--- config.mk ---
export PLATFORM = asap7
export DESIGN_NAME = regfile_wb_arb
export DESIGN_NICKNAME = d
export VERILOG_FILES = /design/src/rtl/regfile_wb_arb_pkg.sv /design/src/rtl/rr_arb2.sv /design/src/rtl/regfile_wb_arb.sv
export SDC_FILE = /design/constraint.sdc
export NUM_CORES = 1
export LEC_CHECK = 0
export BUFFER_PORTS_ARGS = -buffer_cell BUFx2_ASAP7_75t_R
export CAP_MARGIN = 30
export CORE_ASPECT_RATIO = 0.75
export CORE_MARGIN = 1
export CORE_UTILIZATION = 38
export CORNER = TC
export DETAILED_ROUTE_END_ITERATION = 16
export PLACE_DENSITY = 0.74
export SYNTH_ARGS = -nofsm -noshare
export SYNTH_HDL_FRONTEND = slang
export SYNTH_HIERARCHICAL = 1
export SYNTH_MINIMUM_KEEP_SIZE = 0
export SYNTH_SLANG_ARGS = --single-unit
--- constraint.sdc ---
# times in ps, capacitances in fF
create_clock -name clk -period 510 [get_ports clk]
set_input_delay 25.5 -clock clk [delete_from_list [all_inputs] [get_ports clk]]
set_output_delay 25.5 -clock clk [all_outputs]
set_load 2 [all_outputs]
--- src/rtl/regfile_wb_arb_pkg.sv ---
// regfile_wb_arb_pkg
//   Shared definitions for the register-file write-port controller:
//   controller state encoding and helpers that derive the register count
//   and the zero-fill counter width from LG_DEPTH.
package regfile_wb_arb_pkg;

   typedef enum logic {
      ST_INIT = 1'b0,
      ST_RUN  = 1'b1
   } state_t;

   // Number of registers for a given log2 depth.
   function automatic int unsigned depth_of(input int unsigned lg_depth);
      return 32'd1 << lg_depth;
   endfunction

   // Fill counter needs one extra bit so it can count up to DEPTH itself.
   function automatic int unsigned fill_cnt_width(input int unsigned lg_depth);
      return lg_depth + 32'd1;
   endfunction

endpackage

--- src/rtl/rr_arb2.sv ---
// rr_arb2
//   Two-way round-robin arbiter. With a single requester it grants that
//   requester; with both it grants the one not granted most recently.
//   Ports:
//     clk, reset : clock, synchronous active-high reset
//     req[1:0]   : request vector (bit 0 = wb0, bit 1 = wb1)
//     advance    : grant is being used this cycle; priority pointer may move
//     gnt[1:0]   : one-hot (or zero) combinational grant
module rr_arb2 (
   input  logic       clk,
   input  logic       reset,
   input  logic [1:0] req,
   input  logic       advance,
   output logic [1:0] gnt
);

   // 1 when requester 1 was granted most recently. Resets to 1 so that
   // the first contended cycle favours requester 0.
   logic last_was1;

   always_comb begin
      gnt = '0;
      case (req)
         2'b01:   gnt = 2'b01;
         2'b10:   gnt = 2'b10;
         2'b11:   gnt = last_was1 ? 2'b01 : 2'b10;
         default: gnt = '0;
      endcase
   end

   always_ff @(posedge clk) begin
      if (reset) begin
         last_was1 <= 1'b1;
      end else if (advance && (gnt != '0)) begin
         last_was1 <= gnt[1];
      end
   end

endmodule

--- src/rtl/regfile_wb_arb.sv ---
// regfile_wb_arb
//   Write-port controller for a 2R/1W register-file RAM. After reset it
//   zero-fills every register, then arbitrates the single write port
//   between two writeback requesters (wb0: ALU, wb1: load/long-latency)
//   with valid/ready handshakes and round-robin priority.
//   Optional feature macro: REGFILE_WB_BYPASS_EN -- when defined, a write
//   presented in the same cycle as a read of the same address is forwarded
//   to the read data returned one cycle later.
//   Ports:
//     clk, reset                 : clock, synchronous active-high reset
//     wbK_valid/addr/data        : writeback request K (K = 0, 1)
//     wbK_ready                  : request K accepted when valid & ready
//     wr_en/wr_addr/wr_data      : registered RAM write port
//     rd_addr0/1                 : read addresses as driven to the RAM
//     ram_rd_data0/1             : raw RAM read data (one cycle after addr)
//     rd_data0/1                 : read data to the pipeline
//     init_done                  : high once zero-fill has completed
module regfile_wb_arb
   import regfile_wb_arb_pkg::*;
#(
   parameter int unsigned WIDTH         = 32,
   parameter int unsigned LG_DEPTH      = 5,
   parameter bit          HARDWIRE_ZERO = 1'b1
) (
   input  logic                clk,
   input  logic                reset,
   input  logic                wb0_valid,
   input  logic [LG_DEPTH-1:0] wb0_addr,
   input  logic [WIDTH-1:0]    wb0_data,
   output logic                wb0_ready,
   input  logic                wb1_valid,
   input  logic [LG_DEPTH-1:0] wb1_addr,
   input  logic [WIDTH-1:0]    wb1_data,
   output logic                wb1_ready,
   output logic                wr_en,
   output logic [LG_DEPTH-1:0] wr_addr,
   output logic [WIDTH-1:0]    wr_data,
   input  logic [LG_DEPTH-1:0] rd_addr0,
   input  logic [LG_DEPTH-1:0] rd_addr1,
   input  logic [WIDTH-1:0]    ram_rd_data0,
   input  logic [WIDTH-1:0]    ram_rd_data1,
   output logic [WIDTH-1:0]    rd_data0,
   output logic [WIDTH-1:0]    rd_data1,
   output logic                init_done
);

   localparam int unsigned DEPTH = depth_of(LG_DEPTH);
   localparam int unsigned CNT_W = fill_cnt_width(LG_DEPTH);
   localparam logic [CNT_W-1:0] FILL_END = CNT_W'(DEPTH);

   state_t              state;
   logic [CNT_W-1:0]    fill_cnt;
   logic                run_active;
   logic [1:0]          gnt;
   logic                accept;
   logic [LG_DEPTH-1:0] sel_addr;
   logic [WIDTH-1:0]    sel_data;
   logic                drop_write;

   // Grants are only honoured in RUN and never while reset is asserted.
   assign run_active = (state == ST_RUN) && !reset;

   rr_arb2 u_arb (
      .clk     (clk),
      .reset   (reset),
      .req     ({wb1_valid, wb0_valid}),
      .advance (run_active),
      .gnt     (gnt)
   );

   assign wb0_ready = run_active && gnt[0];
   assign wb1_ready = run_active && gnt[1];

   always_comb begin
      accept     = wb0_ready || wb1_ready;
      sel_addr   = wb1_ready ? wb1_addr : wb0_addr;
      sel_data   = wb1_ready ? wb1_data : wb0_data;
      drop_write = HARDWIRE_ZERO && (sel_addr == '0);
   end

   // Fill presents counter values 0..DEPTH-1; the cycle after the last
   // one is spent switching to RUN, so init_done and ready first appear
   // in the cycle following the presentation of DEPTH-1.
   always_ff @(posedge clk) begin
      if (reset) begin
         state     <= ST_INIT;
         fill_cnt  <= '0;
         wr_en     <= 1'b0;
         wr_addr   <= '0;
         wr_data   <= '0;
         init_done <= 1'b0;
      end else begin
         case (state)
            ST_INIT: begin
               if (fill_cnt == FILL_END) begin
                  state     <= ST_RUN;
                  init_done <= 1'b1;
                  wr_en     <= 1'b0;
               end else begin
                  wr_en    <= 1'b1;
                  wr_addr  <= fill_cnt[LG_DEPTH-1:0];
                  wr_data  <= '0;
                  fill_cnt <= fill_cnt + CNT_W'(1);
               end
            end
            ST_RUN: begin
               if (accept) begin
                  wr_en   <= !drop_write;
                  wr_addr <= sel_addr;
                  wr_data <= sel_data;
               end else begin
                  wr_en <= 1'b0;
               end
            end
            default: begin
               state <= ST_INIT;
            end
         endcase
      end
   end

`ifdef REGFILE_WB_BYPASS_EN
   logic [LG_DEPTH-1:0] rd_addr0_q;
   logic [LG_DEPTH-1:0] rd_addr1_q;
   logic                byp_en;
   logic [LG_DEPTH-1:0] byp_addr;
   logic [WIDTH-1:0]    byp_data;

   // Capture the read addresses and the write presented to the RAM in the
   // same cycle; the RAM returns old data for that collision, so the
   // captured write data is substituted when the read data comes back.
   always_ff @(posedge clk) begin
      if (reset) begin
         rd_addr0_q <= '0;
         rd_addr1_q <= '0;
         byp_en     <= 1'b0;
         byp_addr   <= '0;
         byp_data   <= '0;
      end else begin
         rd_addr0_q <= rd_addr0;
         rd_addr1_q <= rd_addr1;
         byp_en     <= wr_en;
         byp_addr   <= wr_addr;
         byp_data   <= wr_data;
      end
   end

   always_comb begin
      rd_data0 = '0;
      rd_data1 = '0;
      if (!reset) begin
         rd_data0 = (byp_en && (rd_addr0_q == byp_addr)) ? byp_data : ram_rd_data0;
         rd_data1 = (byp_en && (rd_addr1_q == byp_addr)) ? byp_data : ram_rd_data1;
      end
   end
`else
   // Read addresses are only needed by the bypass path.
   logic rd_addr_unused;
   assign rd_addr_unused = ^{rd_addr0, rd_addr1};

   always_comb begin
      rd_data0 = reset ? '0 : ram_rd_data0;
      rd_data1 = reset ? '0 : ram_rd_data1;
   end
`endif

endmodule

# Word level (Yosys, flattened, before mapping)
# Cells that the tools add are included.
[word_totals]
output_inout_bits = 105
input_bits = 152
regBits = 47
word_cells = 45
[op_classes]
bitwise = 2
addsub = 1
eq_ne = 6
reduce_logical = 12
n_mux = 17
[op_table]
columns = ["operator", "n"]
rows = [
  ["two-way mux 32 bit", 5],
  ["case mux 32 bit (2 select lines)", 1],
  ["two-way mux 5 bit", 3],
  ["case mux 5 bit (2 select lines)", 1],
  ["adder 6 x 1 -> 6 bit, second input constant", 1],
  ["== test 6 bit, second input constant", 1],
  ["case mux 2 bit (3 select lines)", 1],
  ["AND reduction 2 bit", 3],
  ["zero test 5 bit", 1],
  ["== test 2 bit, second input constant", 2],
  ["logical AND 1 bit", 4],
  ["two-way mux 1 bit", 4],
  ["== test 2 x 1 -> 1 bit, second input constant", 1],
  ["zero test 1 bit", 2],
  ["two-way mux 2 bit", 1],
  ["inequality test 2 x 1 -> 1 bit, second input constant", 1],
  ["inequality test 2 bit, second input constant", 1],
  ["NOT 1 bit", 2],
  ["case mux 1 bit (2 select lines)", 1],
  ["nonzero test 2 bit", 1],
  ["logical OR 1 bit", 1],
]

# Logic depth before layout (Yosys ltp)
# Gate-level depths: netlist of the first run.
[logic_depth]
depth_word = 8
mapped_depth = 8
depth_no_buf = 6

# Modules after synthesis
# The synthesis of the first run kept the hierarchy.
[by_module_without_submodules]
columns = ["module", "seq_area_each_um2", "cells_each", "area_per_inst_um2", "instances"]
rows = [
  ["regfile_wb_arb", 13.414, 343, 42.092, 1],
  ["rr_arb2", 0.292, 9, 0.933, 1],
]

# Least setup slack after synthesis of the first run
# No wires, ideal clock.
[synth_path]
path_type = "register to register"
start = "register u_arb.last_was1"
end = "register wr_addr[1]"
required_time_ps = 489.7
stages_incl_launch_ff = 7
period_less_slack_ps = 264.9
setup_time_ps = 20.3
slack_ps = 245.1
n_path_buf = 2
arrival_ps = 244.6
cell_sequence = "DFFHQNx1 > OA21x2 > BUFx3 > OAI21x1 > AND3x2 > BUFx6f > AO32x2"
[synth_between]
elab_chain_len = 6
word_cells_on_any_way = 10
classes_between = "eq/ne (1); mux (5); reduce/logical (4)"
[synth_rtl]
columns = ["item", "line_no", "source"]
rows = [
  ["start: declaration", "rr_arb2.sv:19", "logic last_was1;"],
  ["start signal: assignment", "rr_arb2.sv:35", "last_was1 <= gnt[1];"],
  ["two-way mux 2 bit *", "rr_arb2.sv:26", "2'b11: gnt = last_was1 ? 2'b01 : 2'b10;"],
  ["case mux 2 bit (3 select lines) *", "rr_arb2.sv:23", "case (req)"],
  ["named net gnt[1]", "regfile_wb_arb.sv:54", "logic [1:0] gnt;"],
  ["logical AND 1 bit *", "regfile_wb_arb.sv:72", "assign wb1_ready = run_active && gnt[1];"],
  ["two-way mux 5 bit / logical OR 1 bit (equally long branches)", "regfile_wb_arb.sv:76, regfile_wb_arb.sv:75", ""],
  ["two-way mux 5 bit / inequality test 2 x 1 -> 1 bit (equally long branches)", "-", ""],
  ["case mux 5 bit (2 select lines) / AND reduction 2 bit (equally long branches)", "-", ""],
  ["end signal: assignment", "regfile_wb_arb.sv:101", "wr_addr <= fill_cnt[LG_DEPTH-1:0];"],
  ["end signal: assignment", "regfile_wb_arb.sv:109", "wr_addr <= sel_addr;"],
  ["end: declaration", "regfile_wb_arb.sv:36", "output logic [LG_DEPTH-1:0] wr_addr,"],
]
# Mark *: on every way through the listed nets, which the timed path passes. The rest lies on a longest branch. The select of a mux whose other input is x is not followed.
# A chain may end at the register's enable or synchronous reset.

# Worst setup path in the final report of the first run
[layout_path]
start = "register state"
end = "register wr_data[31]"
[layout_between]
elab_chain_len = 5
word_cells_on_any_way = 11
classes_between = "eq/ne (2); mux (3); bitwise (1); reduce/logical (5)"
[layout_rtl]
columns = ["item", "line_no", "source"]
rows = [
  ["start: declaration", "regfile_wb_arb.sv:51", "state_t state;"],
  ["start signal: assignment", "regfile_wb_arb.sv:86", "state <= ST_INIT;"],
  ["start signal: assignment", "regfile_wb_arb.sv:96", "state <= ST_RUN;"],
  ["start signal: assignment", "regfile_wb_arb.sv:116", "state <= ST_INIT;"],
  ["logical AND 1 bit", "regfile_wb_arb.sv:61", "assign run_active = (state == ST_RUN) && !reset;"],
  ["logical AND 1 bit, on equally long branches", "regfile_wb_arb.sv:72, regfile_wb_arb.sv:71", ""],
  ["two-way mux 32 bit / logical OR 1 bit (equally long branches)", "regfile_wb_arb.sv:77, regfile_wb_arb.sv:75", ""],
  ["two-way mux 32 bit / inequality test 2 x 1 -> 1 bit (equally long branches)", "-", ""],
  ["case mux 32 bit (2 select lines) / AND reduction 2 bit (equally long branches)", "-", ""],
  ["end signal: assignment", "regfile_wb_arb.sv:110", "wr_data <= sel_data;"],
  ["end: declaration", "regfile_wb_arb.sv:37", "output logic [WIDTH-1:0] wr_data,"],
]
# Parallel ways exist; a longest one is shown, timed or not. The select of a mux whose other input is x is not followed.

==> results of run 1 <==
## Yosys cell counts (all sizes together) (3+ instances only)
cell    instances  area (um2)
AND3            7       0.627
NAND2           3       0.379
AO221          18        2.62
OR2             3       0.262
AO32           22        2.86
AO21           22        1.94
AND2           69        6.04
INV            49        2.23
BUF            35        3.02
OR3             3       0.262
OAI21           3       0.350
DFFHQN         47        13.7
NOR2            3       0.321
OA211          47        5.48
OA21            5       0.510
## what timing repair did
action | CTS | global route
hold buffers | 2 | 0
endpoints found under the hold margin | 2 | 0
endpoints found under the setup margin | 0 | 0
gates resized for setup | 0 | 0
## flip-flops by register name, indices dropped and copies added, names as in the netlist
name,cells
wr_data,32
wr_en,1
wr_addr,5
u_arb/last_was1,1
init_done,1
state,1
fill_cnt,6
## metrics by stage
stage	hold slack (ps)	setup slack (ps)	util, %	instances	cell area [um2]
after floorplan	33.4	245	-	352	43.0
after global placement	60.3	135	55.0	631	60.1
after detailed placement	60.5	132	55.0	631	60.1
after CTS	7.53	134	56.0	641	61.1
after global routing	7.53	117	56.0	641	61.1
final	9.57	127	56.0	641	61.1
## per-layer routing
metal  track usage, %  up-vias
M4               6.18      125
M6                  0        0
M1                  -     1693
M3               17.9      371
M7                  0        -
M5               4.06        0
M2               20.5     2116
## worst max-delay path, stage by stage (launching register included)
cell and delay (ps):
DFFHQNx1 103, INVx3 69, AO31x2 74, NAND2x2 62
AO32x2 55
## placed cells by master (no fill, tap or decap), drive strengths merged
cell    Yosys  final
AO32       22     22
XNOR2       1      1
AO31        1      1
DFFHQN     47     47
AO21       22     22
OAI21       3      3
OR2         3      3
XOR2        2      2
OR3         3      3
INV        49     49
AO211       1      1
AND2       69     69
NOR2        3      3
OAI22       2      2
OA211      47     47
NAND3       1      1
AOI211      2      2
AO221      18     18
AND4        1      1
OR4         2      2
AND3        7      7
OR5         1      1
NAND2       3      3
AOI21       2      2
BUF        35    258
OA21        5      5
## worst paths after layout
path	startpoint	depth (start not counted)	end
worst min register to register	wr_data[4]	2	wr_data[4]
worst max register to register	state	4	wr_data[31]
worst max-delay path	state	4	wr_data[31]
worst min-delay path	wb1_addr[0]	4	wr_addr[0]
## final cells by class
class / count / area [um2]
fillers: 586 / 48.1
repair buffers: 250 / 18.3
flip-flops and latches: 47 / 13.7
well taps: 66 / 1.92
multi-input cells: 221 / 24.1
clock buffers: 8 / 0.860
inverters: 49 / 2.25
## power groups by stage
stage               Clock [W]  Combinational, W  Sequential (W)
CTS                 0.0000652         0.0000527        0.000110
finish              0.0000638         0.0000523        0.000110
global route        0.0000690         0.0000548        0.000111
global placement            0         0.0000517        0.000115
floorplan                   0         0.0000248        0.000115
detailed placement          0         0.0000523        0.000115
## cell families (layout without fill, tap and decap cells)
| group | Yosys count | after routing |
|---|---|---|
| compound gates | 125 | 125 |
| simple gates | 93 | 93 |
| buf+inv | 84 | 307 |
| flops | 47 | 47 |
| xor+xnor | 3 | 3 |
==> reports/qor.yml, run 1 <==
htree_levels: 2
vias: 4305
routedWlPerCell_um: 2.09
drive_above_1_share_pct: 72.7
cts_setup_buffers: 0
max_slew_margin_pct: 47.6
finalHoldViolations: 0
fmax_mhz: 2610
syn-num-nets: 504
synthSimpleGateAreaFrac_pct: 19.7
cts_sinks: 47
clk_pin_slew_worst_paths_ps: 25
grt_pass1_wl_mm: 2.04
dr_wl_m3_um: 547
initial_core_util_pct: 39.4
rsz0062_at_grt: "false"
cts_buffer_depth: 2
dieHeight_um: 11.2
finalMaxSlewViolations: 0
synthArstFlopShare_pct: 0
pwr-share-clk_pct: 28.2
synth_comb_area_leader: "compound AO/OA/AOI/OAI gates"
gp_congestion: 0.561
arrival_ps: 437
totalWireLength_mm: 1.34
setup_viol: 0
yosys.area_share.xor_xnor_pct: 1.12
end_kind: "flop"
setup_tns_ps: 0
cts_root_buf: "BUFx4"
synth-compound-area-share_pct: 35.1
max_cap_viol_count: 0
synth_area_um2: 43.0
yosysUniqueCellTypes: 36
core-area_um2: 109
num_io_pins: 257
finClkSkew_ps: 3.44
setup.worst_path.start_class: "flop"
grt_usage_pct: 9.87
ys_ff_latch: 47
synth_ff_type: "DFFHQNx1"
period_needed_ps: 383
numCtsBuffers: 5
ys_warn_count: 33
critPathKind: "reg -> reg"
fp.dieW_um: 14.3
synthAdderAreaFrac_pct: 0
avgSynthCellArea_um2: 0.122
seqPwrFrac_pct: 48.7
overflow: 0
cp.required_ps: 564
grt_max_degree: 83
cellPowerDensity_nw_per_um2: 3710
total_power_w: 0.000227
area_growth_pct: 42.1
avgViaCountPerCell: 6.72
drt-initial-drc-count: 117
min_path_type: "in -> reg"
top_layer: "M5"
yosysSeqAreaShare_pct: 31.9
cp_max_fo: 40
cts_tree: "done"
num_rows: 33
n_antenna_cell: 0
drt-pass1-iter-count: 4
post-route-period-util_pct: 75.2
p_switching_w: 0.0000568
nets: 726
worstMarginPinSlew_ps: 168
vdd_drop_max_mv: 1.42
intPower_w: 0.000170
p_sw_share_pct: 25.1
r2r_setup_slack_ps: 127
wl_m4_um: 213
grt_pass1_vias: 4114
wl_m2_um: 472
combPwrFrac_pct: 23.1
status: "complete, no violations"
numPortBuffers: 246
drc: 0
insertion_delay_ps: 58
hpwl_mm: 1.04
p_leak_nw: 62.0
die-area_um2: 160
drtAntennaViolNets: 0
synth_cells: 352
Power figures use the tool's default switching activity.
==> run 2, diff against run 1 <==
- clock period: 510 -> 390 ps (I/O delays scaled with it)
==> run 2 against run 1 <==
Effect of this change: power grew 30%; via count increased by 0.42%; global-route usage shrank 0.20 points; hold slack worse by 8.6 ps; worst setup slack worse by 49 ps; wire length shrank 2.5%; critical path type is now reg -> out; largest power group unchanged.
==> reports/qor.yml, run 2 (synthesis gave the netlist of run 1 again) <==
finalHoldViolations: 0  # unchanged
p_switching_w: 0.0000763  # +34%
worstMarginPinSlew_ps: 146  # -21.2 ps
fmax_mhz: 3200
drt-initial-drc-count: 155  # +32%
post-route-period-util_pct: 80.1
n_antenna_cell: 0  # unchanged
numCtsBuffers: 5  # unchanged
cts_buffer_depth: 2  # unchanged
arrival_ps: 293  # -144 ps
critPathKind: "reg -> out"
overflow: 0  # unchanged
clk_pin_slew_worst_paths_ps: 28  # +3 ps
max_stage_delay_ps: 68  # -35 ps
cts_sinks: 47  # unchanged
ctsHoldBuffers: 2  # unchanged
initial_core_util_pct: 39.4  # unchanged
pwr-share-clk_pct: 27.9  # -0.3 points
drc: 0  # unchanged
setup_viol: 0  # unchanged
drive_above_1_share_pct: 72.8  # +0.14 points
cp_slowest_cell: "DFFHQNx1"
rsz0062_at_grt: "false"
num_io_pins: 257  # unchanged
largest_register_ff_count: 32  # unchanged
drtAntennaViolNets: 0  # unchanged
grt_pass1_wl_mm: 2.01  # -1.3%
area_growth_pct: 42.8
end_kind: "output port"
top_layer: "M5"
path_delay_family: "buffers and inverters"
routedWlPerCell_um: 2.03  # -2.9%
grt_usage_pct: 9.67  # -0.20 points
cts_setup_buffers: 0  # unchanged
insertion_delay_ps: 58  # about the same
htree_levels: 2  # unchanged
largest_register: "wr_data"
cp.required_ps: 371  # -193 ps
numPortBuffers: 246  # unchanged
cellPowerDensity_nw_per_um2: 4810  # +30%
dr_wl_m3_um: 514  # -6.0%
p_leak_nw: 62.7  # +1.1%
layout_commonest_cell: "BUFx2"
multi_input_area_um2: 24.1  # unchanged
fill_cells: 598  # +2.0%
ctsResizeCount: 0  # unchanged
p_sw_share_pct: 25.8  # +0.79 points
nets: 730  # +0.55%
worst-path-buf-inv: 2  # +1
intPower_w: 0.000219  # +29%
cp_max_fo: 35  # -13%
finClkSkew_ps: 4.63  # +1.19 ps
grt_max_degree: 82  # -1.2%
vias: 4323  # +0.42%
period_needed_ps: 312
total_power_w: 0.000295  # +30%
drt-pass1-iter-count: 6  # +2
grt_pass1_vias: 4098  # -0.39%
status: "complete, no violations"
setup_tns_ps: 0  # unchanged
cts_root_buf: "BUFx4"
gp_congestion: 0.563  # +0.34%
combPwrFrac_pct: 23.2  # about the same
core-area_um2: 109  # unchanged
seq_area_um2: 13.7  # unchanged
wl_m4_um: 230  # +8.0%
totalWireLength_mm: 1.31  # -2.5%
num_rows: 33  # unchanged
vdd_drop_max_mv: 1.85  # +30%
finalMaxSlewViolations: 0  # unchanged
wl_m2_um: 459  # -2.8%
fp.dieW_um: 14.3  # unchanged
min_path_type: "in -> reg"
avgViaCountPerCell: 6.71  # about the same
setup.worst_path.start_class: "flop"
max_slew_margin_pct: 54.3  # +6.6 points
seqPwrFrac_pct: 48.9  # +0.2 points
dieHeight_um: 11.2  # unchanged
die-area_um2: 160  # unchanged
layout_common_cells: "BUFx2 (248), AND2x2 (69), OA211x2 (47), DFFHQNx1 (47), INVx1 (44)"
reg_top3: "wr_data x32, fill_cnt x6, wr_addr x5"
max_cap_viol_count: 0  # unchanged
cts_tree: "done"
crit_chain: "OA21x2 > NAND2x2 > INVx3 > BUFx2"
hpwl_mm: 1.04  # +0.80%
[run 2: changes by cell type in the layout (fill, tap and decap cells not counted), sizes merged]
cell / previous run / this run
BUF: 258 / 260
INV: 49 / 50
[run 2: worst min-delay path, stage by stage]
cell	delay, ps
BUFx2	16
AND3x1	16
AOI211x1	12
OAI22x1	10
[run 2: worst paths after layout]
path,from,end,slack (ps),cells after the start
worst min-delay path,wb1_addr[2],wr_addr[2],1,4
worst min register to register,wr_data[5],wr_data[5],64,2
worst max-delay path,u_arb/last_was1,wb1_ready,78,4
worst max register to register,u_arb/last_was1,wr_data[17],88,5
[run 2: through the flow]
step | cells | hold slack (ps) | setup WS (ps) | util (%) | area, um2
after floorplan | 352 | 27.4 | 125 | - | 43.0
after global routing | 644 | 2.04 | 69.5 | 56.2 | 61.4
after detailed placement | 635 | 54.0 | 86.6 | 55.4 | 60.5
after CTS | 644 | 1.22 | 89.1 | 56.2 | 61.4
final | 644 | 1.01 | 77.7 | 56.2 | 61.4
after global placement | 635 | 54.1 | 91.2 | 55.4 | 60.5
[run 2: routing by layer]
layer  up-vias  global-route usage, %
M6           0                      0
M1        1700                      -
M3         407                   16.6
M2        2096                   21.4
M4         120                   6.10
M5           0                   3.64
M7           -                      0
[run 2: cell type report]
| type | instances | area share [%] |
|---|---|---|
| Sequential cell | 47 | 22.3 |
| Inverter | 49 | 3.66 |
| Timing Repair Buffer | 254 | 30.4 |
| Clock inverter | 1 | 0.166 |
| Multi-Input combinational cell | 221 | 39.2 |
| Clock buffer | 6 | 1.16 |
| Tap cell | 66 | 3.13 |
[run 2: power groups by stage]
| stage | clock (W) | combinational [W] | sequential (W) |
|---|---|---|---|
| 2_1_floorplan | 0 | 0.0000324 | 0.000150 |
| 3_3_place_gp | 0 | 0.0000679 | 0.000151 |
| 3_5_place_dp | 0 | 0.0000685 | 0.000151 |
| 4_1_cts | 0.0000838 | 0.0000690 | 0.000144 |
| 5_1_grt | 0.0000874 | 0.0000717 | 0.000145 |
| 6_report | 0.0000823 | 0.0000685 | 0.000144 |
==> run 3, diff against run 2 <==
- ABC_AREA: unset -> 1
- clock period: 390 -> 270 ps (I/O delays scaled with it)
==> run 3 against run 2 <==
Effect of this change: sequential cell count did not move; cell count increased by 24%; largest cell class unchanged; sequential power up 44%; hold slack lost 0.74 ps.
==> reports/qor.yml, run 3 <==
min_from: "wb1_data[9]"
hpwl_mm: 1.16  # +11%
cp.required_ps: 315  # -56 ps
drive_above_1_share_pct: 56.8  # -16 points
critPathKind: "reg -> reg"
numPortBuffers: 246  # unchanged
p_sw_share_pct: 27.4  # +1.6 points
worstMarginPinSlew_ps: 92.2  # -54.1 ps
top_usage_layer: "M2"
cellPowerDensity_nw_per_um2: 6150  # +28%
total_power_w: 0.000446  # +51%
ys_ff_latch: 47  # unchanged
multi_input_area_um2: 31.1  # +29%
fill_cells: 675  # +13%
cts_sinks: 47  # unchanged
yosysTopAreaCell: "DFFHQNx1"
initial_core_util_pct: 39.1  # -0.31 points
holdPathStages: 5  # +1
vias: 4669  # +8.0%
end_kind: "flop"
finalHoldViolations: 0  # unchanged
seq_area_um2: 13.7  # unchanged
synthArstFlopShare_pct: 0  # unchanged
die-area_um2: 182  # +14%
max_stage_delay_ps: 75  # +6 ps
vdd_drop_max_mv: 3.00  # +63%
cp_max_fo: 23  # -34%
gp_congestion: 0.567  # +0.82%
status: "complete, no violations"
p_switching_w: 0.000122  # +60%
avgSynthCellArea_um2: 0.108  # -12%
setup_viol: 0  # unchanged
holdWs_ps: 0.267  # -0.739 ps
yosys-top-cells-count: "NAND2x1 (95), AND2x2 (89), INVx1 (58)"
hold_end: "wr_data[9]"
setup.worst_path.start_class: "flop"
worst-path-buf-inv: 1  # -1
crit_chain: "NOR2x2 > BUFx3 > NAND3x1 > NAND2x1 > NAND2x1 > NOR2x1 > AOI21x1"
cp_slowest_cell: "DFFHQNx1"
drc: 0  # unchanged
grt_pass1_wl_mm: 2.13  # +5.7%
largest_register_ff_count: 32  # unchanged
nets: 880  # +21%
largest_register: "wr_data"
drt-initial-drc-count: 83  # -46%
core-area_um2: 128  # +17%
yosysUniqueCellTypes: 21  # -42%
max_slew_margin_pct: 71.2  # +17 points
r2r_setup_slack_ps: 9  # -79 ps
routedWlPerCell_um: 1.71  # -16%
grt_pass1_vias: 4671  # +14%
grt_util_m3_pct: 17.4  # +0.83 points
cts_tree: "done"
reg_top3: "wr_data x32, fill_cnt x6, wr_addr x5"
finalInstanceArea_um2: 72.5  # +18%
totalWireLength_mm: 1.37  # +5.1%
timing.rr.start: "state"
numCtsBuffers: 5  # unchanged
num_rows: 36  # +9.1%
wl_m2_um: 466  # +1.5%
area_growth_pct: 44.9
path_delay_family: "simple AND/OR/NAND/NOR gates"
r2r_cells: 7  # +2
finalMaxSlewViolations: 0  # unchanged
arrival_ps: 306  # +14 ps
period_needed_ps: 261
fp.dieW_um: 15.3  # +6.8%
drtAntennaViolNets: 0  # unchanged
syn-num-nets: 617  # +22%
grt_max_degree: 72  # -12%
synth_area_um2: 50.1  # +16%
post-place-ws_ps: 7.83  # -78.7 ps
fin_ws_ps: 8.51  # -69.1 ps
avgViaCountPerCell: 5.83  # -13%
synth_cells: 465  # +32%
rsz0062_at_grt: "false"
overflow: 0  # unchanged
drt-pass1-iter-count: 3  # -3
cts_root_buf: "BUFx4"
num_io_pins: 257  # unchanged
grt_util_m4_pct: 4.92  # -1.2 points
yosysSeqAreaShare_pct: 27.4  # -4.5 points
placed_area_um2: 69.4  # +15%
synth_ff_type: "DFFHQNx1"
synth.area.top_cells: "DFFHQNx1 (27%), NAND2x1 (17%), AND2x2 (16%)"
dr_wl_m3_um: 577  # +12%
htree_levels: 2  # unchanged
timing.rr.end: "wr_en"
grt.m2_usage_pct: 18.5  # -2.9 points
cts_buffer_depth: 2  # unchanged
clk_pin_slew_worst_paths_ps: 31  # +3 ps
fmax_mhz: 3820
yosysMostFrequentCell: "NAND2x1"
ys_warn_count: 33  # unchanged
combPwrFrac_pct: 24.6  # +1.4 points
layout_commonest_cell: "BUFx2"
insertion_delay_ps: 59  # about the same
max_cap_viol_count: 0  # unchanged
wl_m4_um: 232  # +0.87%
synth_top_area_share_pct: 27.4  # -4.5 points
layout_common_cells: "BUFx2 (267), NAND2x1 (94), AND2x2 (89), INVx1 (55), DFFHQNx1 (47)"
n_antenna_cell: 0  # unchanged
finClkSkew_ps: 3.99  # -0.636 ps
min_path_type: "in -> reg"
pwr-share-clk_pct: 28.7  # +0.8 points
grt_usage_pct: 8.93  # -0.74 points
crit_top_cell: "NAND2x1"
seqPwrFrac_pct: 46.7  # -2.2 points
intPower_w: 0.000324  # +48%
p_leak_nw: 74.9  # +19%
dieHeight_um: 11.9  # +6.5%
post-route-period-util_pct: 96.8
-- run 3: worst max-delay path by stage --
stage,startpoint,endpoint,slack [ps],cells after the start
finish,state,wr_en,9,7
floorplan,u_arb/last_was1,wr_data[13],-12,8
global placement,state,wr_data[8],12,6
CTS,state,wb1_ready,1,5
detailed placement,state,wr_data[10],8,6
global route,state,wr_en,0.1,7
-- run 3: routing by layer --
metal | share of wire, % | up-vias
M1 | - | 1950
M5 | 6.9 | 2
M6 | 0 | 0
M2 | 34 | 2288
M3 | 42 | 322
M7 | 0 | -
M4 | 17 | 107
-- run 3: per-stage QoR --
stage	cells	TNS (ps)	utilization, %
5_1_grt	801	0	56.6
4_1_cts	797	0	56.2
3_5_place_dp	769	0	54.2
2_1_floorplan	465	-143	-
3_3_place_gp	769	0	54.2
6_report	801	0	56.6
-- run 3: kinds of logic after synthesis --
family	share of synthesized area, %
AOI/OAI and AO/OA	19.9
buffers and inverters	10.5
DFF	27.4
and+or+nand+nor	42.2
-- run 3: cell type report --
| cell class | instances | share of cell area (%) |
|---|---|---|
| Clock buffer | 6 | 0.985 |
| Clock inverter | 2 | 0.583 |
| Inverter | 62 | 3.88 |
| Multi-Input combinational cell | 325 | 42.9 |
| Sequential cell | 47 | 18.9 |
| Tap cell | 72 | 2.90 |
| Timing Repair Buffer | 287 | 29.8 |
-- run 3: power by group through the flow --
stage	sequential [W]	clock, W	combinational, W
after CTS	0.000208	0.000131	0.000110
after global placement	0.000217	0	0.000105
after detailed placement	0.000217	0	0.000106
after global routing	0.000208	0.000136	0.000115
final	0.000208	0.000128	0.000110
after floorplan	0.000217	0	0.0000506
-- run 3: worst register-to-register path: stages (launching register included) --
cell,delay [ps]
DFFHQNx1,75
NOR2x2,32
BUFx3,45
NAND3x1,34
NAND2x1,17
NAND2x1,18
NOR2x1,16
AOI21x1,13
-- run 3: timing repair --
action | CTS | global route
hold buffers | 20 | 1
setup buffers | 0 | 3
endpoints found under the hold margin | 17 | 1
setup endpoints to repair | 0 | 21
resized for setup | 0 | 5
